File: src/rtl/param_add_unit.sv
// ---------------------------------------------------------------------------
// param_add_unit
//
// Two-stage pipelined add/subtract/accumulate unit with valid/ready
// handshakes on both sides. Stage 1 captures the operation and operands.
// Stage 2 computes the result and holds it until the consumer takes it.
// The SAT parameter chooses between saturating and modular arithmetic.
//
// Parameters
//   WIDTH   operand/result width in bits (2..32)
//   SAT     1 = saturating results, 0 = modular wrap
//
// Ports
//   clk        single clock, all state updates on the rising edge
//   rst_n      asynchronous active-low reset
//   in_valid   operand transaction offered
//   in_ready   unit can accept a transaction this cycle
//   op         00 ADD, 01 SUB, 10 ACC, 11 CLR
//   a, b       operands (b ignored for ACC and CLR)
//   out_valid  result available
//   out_ready  consumer accepts the result
//   y          result
//   cy         carry (ADD/ACC), borrow (SUB), 0 for CLR
//   txn_cnt    count of accepted input transactions (wraps)
// ---------------------------------------------------------------------------
module param_add_unit #(
    parameter int WIDTH = 4,
    parameter int SAT   = 0
) (
    input  logic             clk,
    input  logic             rst_n,
    input  logic             in_valid,
    output logic             in_ready,
    input  logic [1:0]       op,
    input  logic [WIDTH-1:0] a,
    input  logic [WIDTH-1:0] b,
    output logic             out_valid,
    input  logic             out_ready,
    output logic [WIDTH-1:0] y,
    output logic             cy,
    output logic [15:0]      txn_cnt
);

    typedef enum logic [1:0] {
        OP_ADD = 2'b00,
        OP_SUB = 2'b01,
        OP_ACC = 2'b10,
        OP_CLR = 2'b11
    } op_e;

    localparam bit SAT_EN = (SAT != 0);

    // Stage 1 registers
    logic             r_s1Valid;
    op_e              r_s1Op;
    logic [WIDTH-1:0] r_s1A;
    logic [WIDTH-1:0] r_s1B;

    // Stage 2 registers and architectural state
    logic             r_outValid;
    logic [WIDTH-1:0] r_y;
    logic             r_cy;
    logic [WIDTH-1:0] r_acc;
    logic [15:0]      r_txnCnt;

    // Handshake and datapath wires
    logic             w_s2Ready;
    logic             w_advance;
    logic             w_accept;
    logic [WIDTH:0]   w_opSum;
    logic [WIDTH:0]   w_diff;
    logic [WIDTH:0]   w_accSum;
    logic [WIDTH-1:0] w_y;
    logic             w_cy;
    logic [WIDTH-1:0] w_accNext;

    // Stage 2 can take new data when it is empty or its result is leaving.
    // Stage 1 can take new data when it is empty or it is moving into
    // stage 2, which makes in_ready independent of in_valid.
    assign w_s2Ready = !r_outValid || out_ready;
    assign w_advance = r_s1Valid && w_s2Ready;
    assign in_ready  = !r_s1Valid || !r_outValid || out_ready;
    assign w_accept  = in_valid && in_ready;

    // The extra top bit of the difference is the borrow, i.e. a < b.
    assign w_opSum  = {1'b0, r_s1A} + {1'b0, r_s1B};
    assign w_diff   = {1'b0, r_s1A} - {1'b0, r_s1B};
    assign w_accSum = {1'b0, r_acc} + {1'b0, r_s1A};

    // Result computation for the operation sitting in stage 1. The
    // accumulator's next value is the ACC result itself, so a saturated
    // accumulator stays at all-ones until a CLR arrives.
    always_comb begin
        w_y       = '0;
        w_cy      = 1'b0;
        w_accNext = r_acc;
        unique case (r_s1Op)
            OP_ADD: begin
                w_cy = w_opSum[WIDTH];
                w_y  = (SAT_EN && w_cy) ? '1 : w_opSum[WIDTH-1:0];
            end
            OP_SUB: begin
                w_cy = w_diff[WIDTH];
                w_y  = (SAT_EN && w_cy) ? '0 : w_diff[WIDTH-1:0];
            end
            OP_ACC: begin
                w_cy      = w_accSum[WIDTH];
                w_y       = (SAT_EN && w_cy) ? '1 : w_accSum[WIDTH-1:0];
                w_accNext = w_y;
            end
            OP_CLR: begin
                w_y       = '0;
                w_cy      = 1'b0;
                w_accNext = '0;
            end
            default: begin
                w_y       = '0;
                w_cy      = 1'b0;
                w_accNext = r_acc;
            end
        endcase
    end

    // Stage 1: whenever it has room it reloads from the input side, so an
    // idle input cycle simply empties it.
    always_ff @(posedge clk or negedge rst_n) begin
        if (!rst_n) begin
            r_s1Valid <= 1'b0;
            r_s1Op    <= OP_ADD;
            r_s1A     <= '0;
            r_s1B     <= '0;
        end else if (in_ready) begin
            r_s1Valid <= in_valid;
            if (in_valid) begin
                r_s1Op <= op_e'(op);
                r_s1A  <= a;
                r_s1B  <= b;
            end
        end
    end

    // Stage 2 and accumulator: everything freezes while the result is
    // stalled. The accumulator only changes as its transaction moves on,
    // so back-to-back ACCs each see the previous result.
    always_ff @(posedge clk or negedge rst_n) begin
        if (!rst_n) begin
            r_outValid <= 1'b0;
            r_y        <= '0;
            r_cy       <= 1'b0;
            r_acc      <= '0;
        end else if (w_s2Ready) begin
            r_outValid <= r_s1Valid;
            if (r_s1Valid) begin
                r_y   <= w_y;
                r_cy  <= w_cy;
                r_acc <= w_accNext;
            end
        end
    end

    // Accepted-transaction counter, wraps naturally at 16 bits
    always_ff @(posedge clk or negedge rst_n) begin
        if (!rst_n) begin
            r_txnCnt <= '0;
        end else if (w_accept) begin
            r_txnCnt <= r_txnCnt + 16'd1;
        end
    end

    assign out_valid = r_outValid;
    assign y         = r_y;
    assign cy        = r_cy;
    assign txn_cnt   = r_txnCnt;

endmodule

File: config.mk
export PLATFORM = ihp-sg13g2
export DESIGN_NAME = param_add_unit
export DESIGN_NICKNAME = d
export VERILOG_FILES = /design/src/rtl/param_add_unit.sv
export SDC_FILE = /design/constraint.sdc
export NUM_CORES = 1
export LEC_CHECK = 0
export ABC_CLOCK_PERIOD_IN_PS = 2100
export BUFFER_PORTS_ARGS = -buffer_cell sg13g2_buf_4
export CAP_MARGIN = 5
export CORE_ASPECT_RATIO = 1.4
export CORE_MARGIN = 24
export CORE_UTILIZATION = 40
export DETAILED_ROUTE_END_ITERATION = 12
export PLACE_DENSITY = 0.6
export RECOVER_POWER = 25
export REMOVE_ABC_BUFFERS = 1
export SLEW_MARGIN = 40
export SYNTH_ARGS = -nofsm -noshare
export SYNTH_HDL_FRONTEND = slang
export SYNTH_SLANG_ARGS = --single-unit
File: constraint.sdc
create_clock -name clk -period 2.1 [get_ports clk]
set_input_delay 0.63 -clock clk [delete_from_list [all_inputs] [get_ports clk]]
set_output_delay 0.63 -clock clk [all_outputs]
set_load 0.02 [all_outputs]
==> results of run 1 <==
through the flow:
stage / power [mW] / instance area (um2) / hold WS (ns) / util (%) / std cells
5_1_grt: 2.21 / 4110 / 0.299 / 50.0 / 242
2_1_floorplan: 1.57 / 3370 / 0.292 / - / 183
4_1_cts: 2.12 / 4120 / 0.291 / 50.1 / 242
3_3_place_gp: 1.79 / 3970 / 0.274 / 48.3 / 230
3_5_place_dp: 1.80 / 3970 / 0.278 / 48.3 / 230
6_report: 2.09 / 4110 / 0.285 / 50.0 / 242
synthesized netlist by cell type:
| master | number |
|---|---|
| sg13g2_dfrbpq_1 | 37 |
| sg13g2_xnor2_1 | 18 |
| sg13g2_nand2_1 | 16 |
| sg13g2_nor2_1 | 14 |
| sg13g2_nand2b_1 | 11 |
| sg13g2_mux2_1 | 10 |
| sg13g2_a21oi_1 | 9 |
| sg13g2_nand3_1 | 9 |
| sg13g2_o21ai_1 | 9 |
| sg13g2_xor2_1 | 9 |
| sg13g2_a22oi_1 | 7 |
| sg13g2_buf_1 | 5 |
| sg13g2_nand4_1 | 5 |
| sg13g2_nor3_1 | 5 |
| sg13g2_a21o_1 | 4 |
| sg13g2_and2_1 | 4 |
| sg13g2_inv_1 | 4 |
| sg13g2_nor2b_1 | 4 |
| sg13g2_nand3b_1 | 2 |
| sg13g2_and2_2 | 1 |
| sg13g2_and3_1 | 1 |
| sg13g2_and4_1 | 1 |
| sg13g2_buf_4 | 1 |
| sg13g2_nor3_2 | 1 |
| sg13g2_nor4_1 | 1 |
| sg13g2_or2_1 | 1 |
flip-flops by register name (all words and copies together) (netlist names):
register,cells
r_s1B,4
r_acc,4
r_s1Op,2
r_s1Valid,1
r_s1A,4
cy,1
y,4
txn_cnt,16
out_valid,1
final timing paths:
kind / start / end
max: out_ready / in_ready
min: y[1] / y[1]
max reg2reg: txn_cnt[3] / txn_cnt[15]
min reg2reg: y[1] / y[1]
max in group asynchronous: rst_n / r_s1Valid
min in group asynchronous: rst_n / r_acc[2]
logic make-up (layout without fill, tap and decap cells):
kind of cell,count (synthesis),count (layout),share of synthesized area [%]
AOI/OAI and AO/OA,29,29,8.48
DFF,37,37,53.0
muxes,10,10,5.31
buffers and inverters,10,63,2.12
and+or+nand+nor,76,76,19.6
xor gates and xnor gates,27,27,11.5
final cells by class:
class / instances / area share (%)
clock buffer: 9 / 3.18
timing repair buffer: 47 / 14.5
clock inverter: 3 / 0.397
sequential: 37 / 44.1
multi-input combinational: 142 / 37.3
inverter: 4 / 0.529
power breakdown:
| group | total, mW | switching [mW] | internal, mW |
|---|---|---|---|
| Sequential | 1.28 | 0.113 | 1.16 |
| Combinational | 0.499 | 0.234 | 0.265 |
| Clock | 0.319 | 0.157 | 0.161 |
metal layers:
metal | vias to the layer above | wire length, um | share of wire [%] | track usage (%)
Metal5 | - | 0 | 0 | 0
Metal4 | 0 | 170 | 2.9 | 0
Metal3 | 27 | 2620 | 44 | 7.14
Metal2 | 603 | 3150 | 53 | 11.4
Metal1 | 781 | - | - | -
worst max-delay path: cells and delay by family:
kind / cells / cell delay [ns]
buffers and inverters: 2 / 0.35
AND/OR/NAND/NOR: 1 / 0.21
==> impl_metrics.prom, run 1 <==
# TYPE chip_impl_metric gauge
chip_impl_metric{name="cts_buffer_depth",unit=""} 2
chip_impl_metric{name="h-tree-depth",unit=""} 3
chip_impl_metric{name="detail_route.drc_violations",unit=""} 0
chip_impl_metric{name="port-buffer-count",unit=""} 36
chip_impl_metric{name="n_fill_cell",unit=""} 491
chip_impl_info{name="setup.worst_path.end_class",value="output pin"} 1
chip_impl_metric{name="row_count",unit=""} 28
chip_impl_metric{name="period_share",unit="%"} 86.6
chip_impl_metric{name="max_fanout_violation_count",unit=""} 0
chip_impl_metric{name="cts_hold_buffers",unit=""} 0
chip_impl_metric{name="largest_net_degree_at_the_start_of_global_routing",unit=""} 9
chip_impl_metric{name="grt_pass1_vias",unit=""} 1451
chip_impl_metric{name="dr.pass1.iters",unit=""} 4
chip_impl_metric{name="route.detailed.vias_per_inst",unit=""} 5.83
chip_impl_metric{name="p_leak",unit="nW"} 279
chip_impl_metric{name="clkTransAtPathRegs",unit="ns"} 0.04
chip_impl_metric{name="worst_ep_arrival_time",unit="ns"} 1.19
chip_impl_metric{name="fin_crit",unit="ns"} 1.82
chip_impl_metric{name="final_hold_viol_count",unit=""} 0
chip_impl_metric{name="diodes",unit=""} 0
chip_impl_metric{name="area.growth.synth_to_final",unit="%"} 20.3
chip_impl_metric{name="synth_seq_area_share",unit="%"} 53.0
chip_impl_metric{name="grtUsageTotal",unit="%"} 4.50
chip_impl_metric{name="gr-total-overflow",unit=""} 0
chip_impl_info{name="crit_chain",value="dlygate4sd2_1 -> nand3b_1 -> buf_4"} 1
chip_impl_metric{name="dieWidth",unit="um"} 126
chip_impl_info{name="clock_tree_root_driver_cell",value="sg13g2_buf_4"} 1
chip_impl_metric{name="max-slew-margin-rel",unit="%"} 89.3
chip_impl_metric{name="detail-route-antenna-nets",unit=""} 0
chip_impl_metric{name="nWellTaps",unit=""} 0
chip_impl_metric{name="clock_tree_skew_after_final_layout",unit="ns"} 0.00792
chip_impl_metric{name="powerDensity",unit="mW/mm2"} 509
chip_impl_metric{name="dieArea",unit="mm2"} 0.0199
chip_impl_metric{name="worst_ir_drop_vdd",unit="mV"} 4.02
chip_impl_metric{name="route.final.wire_length",unit="um"} 5940
chip_impl_info{name="netlist.top_cell.by_area",value="sg13g2_dfrbpq_1"} 1
chip_impl_metric{name="min_path_cells",unit=""} 2
chip_impl_info{name="cpMaxStageDelayCell",value="sg13g2_nand3b_1"} 1
chip_impl_metric{name="sequential_cell_area",unit="mm2"} 0.00181
chip_impl_metric{name="cap_viol_max_count",unit=""} 0
chip_impl_info{name="final_cell_mix",value="sg13g2_buf_4 (43), sg13g2_dfrbpq_1 (37), sg13g2_xnor2_1 (18)"} 1
chip_impl_metric{name="ys_seq_elements",unit=""} 37
chip_impl_metric{name="gp_congestion",unit=""} 0.526
chip_impl_metric{name="initial_core_util",unit="%"} 41.6
chip_impl_metric{name="setup_viol",unit=""} 0
chip_impl_metric{name="critPathRequiredTime",unit="ns"} 1.47
chip_impl_metric{name="max_slew.worst_pin.slew",unit="ns"} 0.267
chip_impl_info{name="status",value="complete, no violations"} 1
chip_impl_metric{name="synthDominantCellAreaShare",unit="%"} 53.0
chip_impl_metric{name="cts.sinks",unit=""} 37
chip_impl_metric{name="layout.nets",unit=""} 255
chip_impl_info{name="most_common_cell_after_layout_fill_and_taps_aside",value="sg13g2_buf_4"} 1
chip_impl_info{name="setup.worst_path.start_class",value="input port"} 1
chip_impl_metric{name="total_negative_setup_slack",unit="ns"} 0
chip_impl_metric{name="biggest_cell_delay_along_the_critical_path",unit="ns"} 0.21
chip_impl_metric{name="layout-drive-gt1-share",unit="%"} 19.0
chip_impl_metric{name="postLayoutSetupSlackWorst",unit="ns"} 0.282
chip_impl_metric{name="rrSetupSlack",unit="ns"} 0.74
chip_impl_metric{name="io_pins",unit=""} 37
chip_impl_metric{name="mapped_cell_area",unit="mm2"} 0.00342
chip_impl_metric{name="crit_fanout",unit=""} 6
chip_impl_metric{name="cts_post_setup_buffers_inserted",unit=""} 0
chip_impl_metric{name="detailedRoute.firstIterationViolations",unit=""} 52
chip_impl_metric{name="dp_worst_setup_slack",unit="ns"} 0.312
chip_impl_metric{name="first_pass_grt_wire_length",unit="um"} 9580
chip_impl_info{name="ys_top_cells_by_area",value="sg13g2_dfrbpq_1 (53%), sg13g2_xnor2_1 (7.6%), sg13g2_mux2_1 (5.3%), sg13g2_xor2_1 (3.8%), sg13g2_nand2_1 (3.4%)"} 1
chip_impl_metric{name="report.final.slew_viol_count",unit=""} 0
chip_impl_metric{name="dr_wl_cell",unit="um"} 24.6
chip_impl_info{name="grt_setup_unrepaired",value="no"} 1
chip_impl_metric{name="design.core.area",unit="mm2"} 0.00823
chip_impl_info{name="timing.hold.worst.class",value="reg2reg"} 1
chip_impl_metric{name="route.vias.total",unit=""} 1411
chip_impl_metric{name="reg2reg_depth",unit=""} 6
chip_impl_metric{name="initial_antenna_violation_count",unit=""} 0
chip_impl_info{name="path_class",value="in2out"} 1
chip_impl_info{name="tritoncts",value="built"} 1
chip_impl_metric{name="hpwlAfterDp",unit="um"} 4720
chip_impl_metric{name="multiInputGateArea",unit="mm2"} 0.00153
chip_impl_metric{name="avgSynthCellArea",unit="um2"} 18.1
chip_impl_metric{name="cts_repair_resizes",unit=""} 0
chip_impl_metric{name="synth.yosys.warnings",unit=""} 1
chip_impl_metric{name="synth_cell_type_count",unit=""} 26
chip_impl_metric{name="clock_insertion_delay_at_the_later_pin_of_the_skew_report",unit="ns"} 0.22
chip_impl_metric{name="maxClockFrequency",unit="MHz"} 550
chip_impl_metric{name="die_height",unit="um"} 157
chip_impl_metric{name="syn_inst",unit=""} 189
chip_impl_metric{name="cts_inserted_buffers",unit=""} 9
Note: power is estimated with default switching activity, not from simulation.
==> run 2: changes to the inputs <==
==> constraint.sdc (replaced) <==
create_clock -name clk -period 2.1 [get_ports clk]
set_input_delay 0.42 -clock clk [delete_from_list [all_inputs] [get_ports clk]]
set_output_delay 0.42 -clock clk [all_outputs]
set_load 0.02 [all_outputs]
==> impl_metrics.prom, run 2 (synthesis gave the netlist of run 1 again) <==
# TYPE chip_impl_metric gauge
chip_impl_info{name="status",value="complete, no violations"} 1
chip_impl_metric{name="grtUsageTotal",unit="%"} 4.52
chip_impl_info{name="setup.worst_path.end_class",value="flip-flop"} 1
chip_impl_metric{name="max_fanout_violation_count",unit=""} 0
chip_impl_metric{name="maxClockFrequency",unit="MHz"} 694
chip_impl_metric{name="worst_ep_arrival_time",unit="ns"} 1.55
chip_impl_info{name="cpMaxStageDelayCell",value="sg13g2_nand4_1"} 1
chip_impl_metric{name="h-tree-depth",unit=""} 3
chip_impl_metric{name="gp_congestion",unit=""} 0.518
chip_impl_metric{name="grt_pass1_vias",unit=""} 1537
chip_impl_metric{name="report.final.slew_viol_count",unit=""} 0
chip_impl_metric{name="largest_net_degree_at_the_start_of_global_routing",unit=""} 9
chip_impl_metric{name="port-buffer-count",unit=""} 36
chip_impl_metric{name="row_count",unit=""} 28
chip_impl_metric{name="cap_viol_max_count",unit=""} 0
chip_impl_info{name="clock_tree_root_driver_cell",value="sg13g2_buf_4"} 1
chip_impl_metric{name="cts.sinks",unit=""} 37
chip_impl_metric{name="gr-total-overflow",unit=""} 0
chip_impl_metric{name="io_pins",unit=""} 37
chip_impl_metric{name="number_of_buffers_and_inverters_on_the_critical_path",unit=""} 1
chip_impl_metric{name="max_slew.worst_pin.slew",unit="ns"} 0.272
chip_impl_metric{name="biggest_cell_delay_along_the_critical_path",unit="ns"} 0.25
chip_impl_metric{name="dr_wl_cell",unit="um"} 24.6
chip_impl_info{name="timing.hold.worst.class",value="reg2reg"} 1
chip_impl_metric{name="die_height",unit="um"} 157
chip_impl_metric{name="crit_fanout",unit=""} 6
chip_impl_info{name="final_cell_mix",value="sg13g2_buf_4 (43), sg13g2_dfrbpq_1 (37), sg13g2_xnor2_1 (18)"} 1
chip_impl_metric{name="clock_insertion_delay_at_the_later_pin_of_the_skew_report",unit="ns"} 0.22
chip_impl_metric{name="setup_viol",unit=""} 0
chip_impl_metric{name="design.core.area",unit="mm2"} 0.00823
chip_impl_metric{name="final.hold.worst_slack",unit="ns"} 0.286
chip_impl_metric{name="diodes",unit=""} 0
chip_impl_metric{name="detailedRoute.firstIterationViolations",unit=""} 56
chip_impl_metric{name="route.final.wire_length",unit="um"} 5940
chip_impl_metric{name="detail-route-antenna-nets",unit=""} 0
chip_impl_metric{name="powerDensity",unit="mW/mm2"} 509
chip_impl_metric{name="cts_post_setup_buffers_inserted",unit=""} 0
chip_impl_metric{name="cts_repair_resizes",unit=""} 0
chip_impl_metric{name="n_fill_cell",unit=""} 475
chip_impl_info{name="tritoncts",value="built"} 1
chip_impl_metric{name="layout-drive-gt1-share",unit="%"} 18.6
chip_impl_metric{name="p_leak",unit="nW"} 281
chip_impl_metric{name="route.detailed.vias_per_inst",unit=""} 5.82
chip_impl_metric{name="area.growth.synth_to_final",unit="%"} 20.2
chip_impl_metric{name="detail_route.drc_violations",unit=""} 0
chip_impl_metric{name="largest_register_ff_count",unit=""} 16
chip_impl_metric{name="worst_ir_drop_vdd",unit="mV"} 5.79
chip_impl_metric{name="fin_crit",unit="ns"} 1.44
chip_impl_metric{name="route.vias.total",unit=""} 1408
chip_impl_metric{name="period_share",unit="%"} 68.6
chip_impl_metric{name="first_pass_grt_wire_length",unit="um"} 9710
chip_impl_info{name="grt_setup_unrepaired",value="no"} 1
chip_impl_metric{name="layout.nets",unit=""} 255
chip_impl_info{name="path_class",value="in2reg"} 1
chip_impl_metric{name="dr.pass1.iters",unit=""} 4
chip_impl_metric{name="clkTransAtPathRegs",unit="ns"} 0.04
chip_impl_metric{name="clock_tree_skew_after_final_layout",unit="ns"} 0.00273
chip_impl_metric{name="cts_buffer_depth",unit=""} 2
chip_impl_info{name="timing.critical_path.mode_cell",value="sg13g2_nand4_1"} 1
chip_impl_info{name="timing.critical_path.max_delay_family",value="simple AND/OR/NAND/NOR gates"} 1
chip_impl_info{name="crit_chain",value="dlygate4sd2_1 -> nand3b_1 -> nand4_1 -> nor3_2 -> and2_2 -> nand4_1 -> xnor2_1"} 1
chip_impl_metric{name="multiInputGateArea",unit="mm2"} 0.00153
chip_impl_metric{name="sequential_cell_area",unit="mm2"} 0.00181
chip_impl_metric{name="nWellTaps",unit=""} 0
chip_impl_metric{name="initial_core_util",unit="%"} 41.6
chip_impl_metric{name="hpwlAfterDp",unit="um"} 4730
chip_impl_info{name="setup.worst_path.start_class",value="input port"} 1
chip_impl_info{name="most_common_cell_after_layout_fill_and_taps_aside",value="sg13g2_buf_4"} 1
chip_impl_metric{name="cts_inserted_buffers",unit=""} 9
chip_impl_metric{name="dieArea",unit="mm2"} 0.0199
chip_impl_metric{name="postLayoutSetupSlackWorst",unit="ns"} 0.660
chip_impl_metric{name="final_hold_viol_count",unit=""} 0
chip_impl_metric{name="total_negative_setup_slack",unit="ns"} 0
chip_impl_metric{name="dieWidth",unit="um"} 126
chip_impl_metric{name="cts_hold_buffers",unit=""} 0
chip_impl_metric{name="max-slew-margin-rel",unit="%"} 89.2
chip_impl_metric{name="initial_antenna_violation_count",unit=""} 0
chip_impl_metric{name="dp_worst_setup_slack",unit="ns"} 0.538
chip_impl_metric{name="critPathRequiredTime",unit="ns"} 2.21
chip_impl_metric{name="design_power_total",unit="mW"} 2.09
## run 2: cell types whose count changed in the layout (fill, tap and decap cells not counted)
| cell | change |
|---|---|
| sg13g2_buf_1 | +1 |
| sg13g2_buf_2 | -1 |
## run 2: per-layer routing
layer	wire length, um	global-route usage [%]	up-vias	part of all wire [%]
Metal4	69	0	0	1.2
Metal2	3250	11.2	615	55
Metal1	-	-	783	-
Metal3	2630	7.38	10	44
Metal5	0	0	-	0
## run 2: worst register-to-register path: cells and delay by family (launching register included)
kind / cells / stage delay, ns
flip-flops: 1 / 0.24
XOR/XNOR: 1 / 0.11
AND/OR/NAND/NOR: 5 / 0.87
## run 2: stage by stage
step,instances,area (um2),util (%)
4_1_cts,242,4120,50.0
5_1_grt,242,4110,50.0
3_5_place_dp,230,3970,48.3
6_report,242,4110,50.0
3_3_place_gp,230,3970,48.3
2_1_floorplan,183,3370,-
## run 2: path summary, 6_finish.rpt
kind	from	to	slack [ns]	depth (start not counted)
max	out_ready	txn_cnt[15]	0.66	7
min in group asynchronous	rst_n	txn_cnt[10]	0.52	1
max reg2reg	txn_cnt[4]	txn_cnt[15]	0.76	6
max in group asynchronous	rst_n	r_s1B[0]	1.17	3
min	txn_cnt[15]	txn_cnt[15]	0.29	1
min reg2reg	txn_cnt[15]	txn_cnt[15]	0.29	1
## run 2: report_power, final
group	internal, mW	total (mW)	switching, mW
clock network	0.161	0.319	0.158
registers	1.16	1.28	0.116
logic	0.264	0.496	0.232
total	1.59	2.09	0.505
## run 2: layout make-up
cell class	count	share of cell area [%]
repair buffers	47	14.5
inverters	4	0.530
multi-input cells	142	37.3
clock inverters	3	0.397
clock buffers	9	3.18
flip-flops and latches	37	44.1
==> run 3: changes to the inputs <==
ABC_CLOCK_PERIOD_IN_PS = 1200   (was 2100)
PLACE_DENSITY = 0.63   (was 0.6)
clock period = 1.2 ns   (was 2.1 ns; I/O delays follow)
==> impl_metrics.prom, run 3 (synthesis gave the netlist of run 1 again) <==
# TYPE chip_impl_metric gauge
chip_impl_metric{name="postLayoutSetupSlackWorst",unit="ns"} 0.0623
chip_impl_metric{name="die_height",unit="um"} 157
chip_impl_metric{name="dieArea",unit="mm2"} 0.0199
chip_impl_metric{name="worst_ir_drop_vdd",unit="mV"} 8.98
chip_impl_info{name="grt_setup_unrepaired",value="yes"} 1
chip_impl_metric{name="gr-total-overflow",unit=""} 0
chip_impl_metric{name="clock_tree_skew_after_final_layout",unit="ns"} 0.00406
chip_impl_metric{name="h-tree-depth",unit=""} 3
chip_impl_metric{name="route.detailed.vias_per_inst",unit=""} 5.46
chip_impl_metric{name="gr-usage-metal2",unit="%"} 12.5
chip_impl_metric{name="max_fanout_violation_count",unit=""} 0
chip_impl_metric{name="grtUsageTotal",unit="%"} 4.56
chip_impl_metric{name="port-buffer-count",unit=""} 36
chip_impl_info{name="setup.worst_path.end_class",value="flip-flop"} 1
chip_impl_metric{name="layout-drive-gt1-share",unit="%"} 19.1
chip_impl_metric{name="min_path_cells",unit=""} 2
chip_impl_metric{name="diodes",unit=""} 0
chip_impl_metric{name="layout.nets",unit=""} 280
chip_impl_metric{name="crit_fanout",unit=""} 4
chip_impl_metric{name="maxClockFrequency",unit="MHz"} 879
chip_impl_metric{name="use_metal3",unit="%"} 6.47
chip_impl_info{name="rr_startpoint",value="txn_cnt[6]"} 1
chip_impl_metric{name="p_int",unit="mW"} 2.83
chip_impl_metric{name="total_negative_setup_slack",unit="ns"} 0
chip_impl_metric{name="p_comb_share",unit="%"} 26.9
chip_impl_metric{name="p_sw_share",unit="%"} 24.2
chip_impl_metric{name="detail-route-antenna-nets",unit=""} 0
chip_impl_info{name="tritoncts",value="built"} 1
chip_impl_metric{name="detailedRoute.firstIterationViolations",unit=""} 85
chip_impl_metric{name="place_area",unit="mm2"} 0.00417
chip_impl_metric{name="rrSetupSlack",unit="ns"} 0.06
chip_impl_metric{name="route.final.wire_length",unit="um"} 6020
chip_impl_info{name="worst_r2r_endpoint",value="txn_cnt[15]"} 1
chip_impl_info{name="setup.worst_path.start_class",value="flip-flop"} 1
chip_impl_info{name="most_common_cell_after_layout_fill_and_taps_aside",value="sg13g2_buf_4"} 1
chip_impl_metric{name="critPathRequiredTime",unit="ns"} 1.31
chip_impl_metric{name="detail_route.drc_violations",unit=""} 0
chip_impl_metric{name="cap_viol_max_count",unit=""} 0
chip_impl_metric{name="switchingPower",unit="uW"} 902
chip_impl_metric{name="max-slew-margin-rel",unit="%"} 91.8
chip_impl_metric{name="nWellTaps",unit=""} 0
chip_impl_metric{name="io_pins",unit=""} 37
chip_impl_metric{name="final_hold_viol_count",unit=""} 0
chip_impl_metric{name="largest_register_ff_count",unit=""} 16
chip_impl_metric{name="design_power_total",unit="mW"} 3.73
chip_impl_metric{name="row_count",unit=""} 28
chip_impl_metric{name="max_slew.worst_pin.slew",unit="ns"} 0.207
chip_impl_metric{name="n_fill_cell",unit=""} 498
chip_impl_metric{name="cts_hold_buffers",unit=""} 0
chip_impl_metric{name="clock_power_share",unit="%"} 15.0
chip_impl_metric{name="global_route.usage.metal4",unit="%"} 0
chip_impl_metric{name="design.core.area",unit="mm2"} 0.00823
chip_impl_metric{name="hpwlAfterDp",unit="um"} 4910
chip_impl_metric{name="cts_buffer_depth",unit=""} 2
chip_impl_metric{name="fin_crit",unit="ns"} 1.14
chip_impl_metric{name="grt_pass1_vias",unit=""} 1533
chip_impl_metric{name="first_pass_grt_wire_length",unit="um"} 9730
chip_impl_metric{name="reg2reg_depth",unit=""} 6
chip_impl_metric{name="period_share",unit="%"} 94.8
chip_impl_metric{name="powerDensity",unit="mW/mm2"} 864
chip_impl_metric{name="gp_congestion",unit=""} 0.489
chip_impl_metric{name="dr_wl_cell",unit="um"} 22.5
chip_impl_metric{name="setup_viol",unit=""} 0
chip_impl_metric{name="power.share.sequential",unit="%"} 58.1
chip_impl_metric{name="cts.sinks",unit=""} 37
chip_impl_metric{name="area.growth.synth_to_final",unit="%"} 26.4
chip_impl_metric{name="final_area",unit="mm2"} 0.00432
chip_impl_metric{name="report.final.slew_viol_count",unit=""} 0
chip_impl_info{name="clock_tree_root_driver_cell",value="sg13g2_buf_4"} 1
chip_impl_metric{name="initial_antenna_violation_count",unit=""} 0
chip_impl_metric{name="dp_worst_setup_slack",unit="ns"} -0.0747
chip_impl_info{name="hold_path_startpoint",value="a[0]"} 1
chip_impl_metric{name="worst_ep_arrival_time",unit="ns"} 1.24
chip_impl_metric{name="largest_net_degree_at_the_start_of_global_routing",unit=""} 9
chip_impl_metric{name="dieWidth",unit="um"} 126
chip_impl_info{name="timing.hold.worst.class",value="in2reg"} 1
chip_impl_metric{name="dr.pass1.iters",unit=""} 6
chip_impl_info{name="path_class",value="reg2reg"} 1
chip_impl_metric{name="clock_insertion_delay_at_the_later_pin_of_the_skew_report",unit="ns"} 0.22
chip_impl_metric{name="layout.core_utilization",unit="%"} 52.5
chip_impl_metric{name="p_leak",unit="nW"} 265
chip_impl_metric{name="clkTransAtPathRegs",unit="ns"} 0.04
chip_impl_metric{name="route.vias.total",unit=""} 1458
chip_impl_info{name="timing.hold.worst_endpoint",value="r_s1A[0]"} 1
chip_impl_info{name="final_cell_mix",value="sg13g2_buf_4 (44), sg13g2_dfrbpq_1 (37), sg13g2_buf_1 (34)"} 1
chip_impl_info{name="status",value="complete, no violations"} 1
chip_impl_metric{name="cts_inserted_buffers",unit=""} 9
chip_impl_info{name="gr-max-usage-layer",value="Metal2"} 1
chip_impl_metric{name="initial_core_util",unit="%"} 41.6
-- run 3: cell count changes in the layout (fill, tap and decap cells not counted) --
cell / delta
sg13g2_buf_2: +2
sg13g2_a21oi_1: -1
sg13g2_buf_1: +22
sg13g2_dlygate4sd2_1: -1
sg13g2_buf_8: +1
sg13g2_nor2_1: -1
sg13g2_nor2_2: +1
sg13g2_buf_4: +1
sg13g2_a21oi_2: +1
-- run 3: area by class of cell --
type                       count  area (um2)  share of cell area [%]
sequential                    37        1810                    41.9
timing repair buffer          72         797                    18.4
clock inverter                 3        16.3                   0.378
multi-input combinational    142        1540                    35.7
clock buffer                   9         131                    3.02
inverter                       4        21.8                   0.504
-- run 3: critical path: stages, from the launching register on --
cell and delay, ns:
sg13g2_dfrbpq_1 0.19, sg13g2_and4_1 0.17, sg13g2_nand4_1 0.16, sg13g2_nor3_2 0.13, sg13g2_and2_2 0.14, sg13g2_nand4_1 0.11, sg13g2_xnor2_1 0.12
-- run 3: timing repair --
action	CTS	global route
setup buffers	1	0
pin swaps	2	2
gates resized for setup	0	2
endpoints found under the setup margin	1	4
-- run 3: power by group through the flow --
stage	combinational [mW]	sequential [mW]	clock [mW]
2_1_floorplan	0.439	2.31	0
3_3_place_gp	1.00	2.19	0
3_5_place_dp	1.02	2.20	0
4_1_cts	1.02	2.18	0.579
5_1_grt	1.11	2.20	0.628
6_report	1.00	2.17	0.559
-- run 3: through the flow --
| stage | hold slack [ns] | instances |
|---|---|---|
| 2_1_floorplan | 0.292 | 183 |
| 3_3_place_gp | 0.275 | 254 |
| 3_5_place_dp | 0.278 | 254 |
| 4_1_cts | 0.192 | 267 |
| 5_1_grt | 0.179 | 267 |
| 6_report | 0.203 | 267 |
-- run 3: how the worst max path moves through the flow --
| stage | startpoint | to | slack [ns] | cells past startpoint |
|---|---|---|---|---|
| 5_1_grt | txn_cnt[6] | txn_cnt[15] | -0.04 | 6 |
| 3_3_place_gp | in_valid | txn_cnt[15] | -0.04 | 7 |
| 3_5_place_dp | in_valid | txn_cnt[15] | -0.07 | 7 |
| 4_1_cts | txn_cnt[6] | txn_cnt[15] | 0.02 | 6 |
| 2_1_floorplan | txn_cnt[4] | txn_cnt[15] | -0.06 | 6 |
| 6_report | txn_cnt[6] | txn_cnt[15] | 0.06 | 6 |
-- run 3: metal layers --
metal	up-vias	routed length, um
Metal3	9	2440
Metal4	0	36
Metal1	838	-
Metal2	611	3540
Metal5	-	0
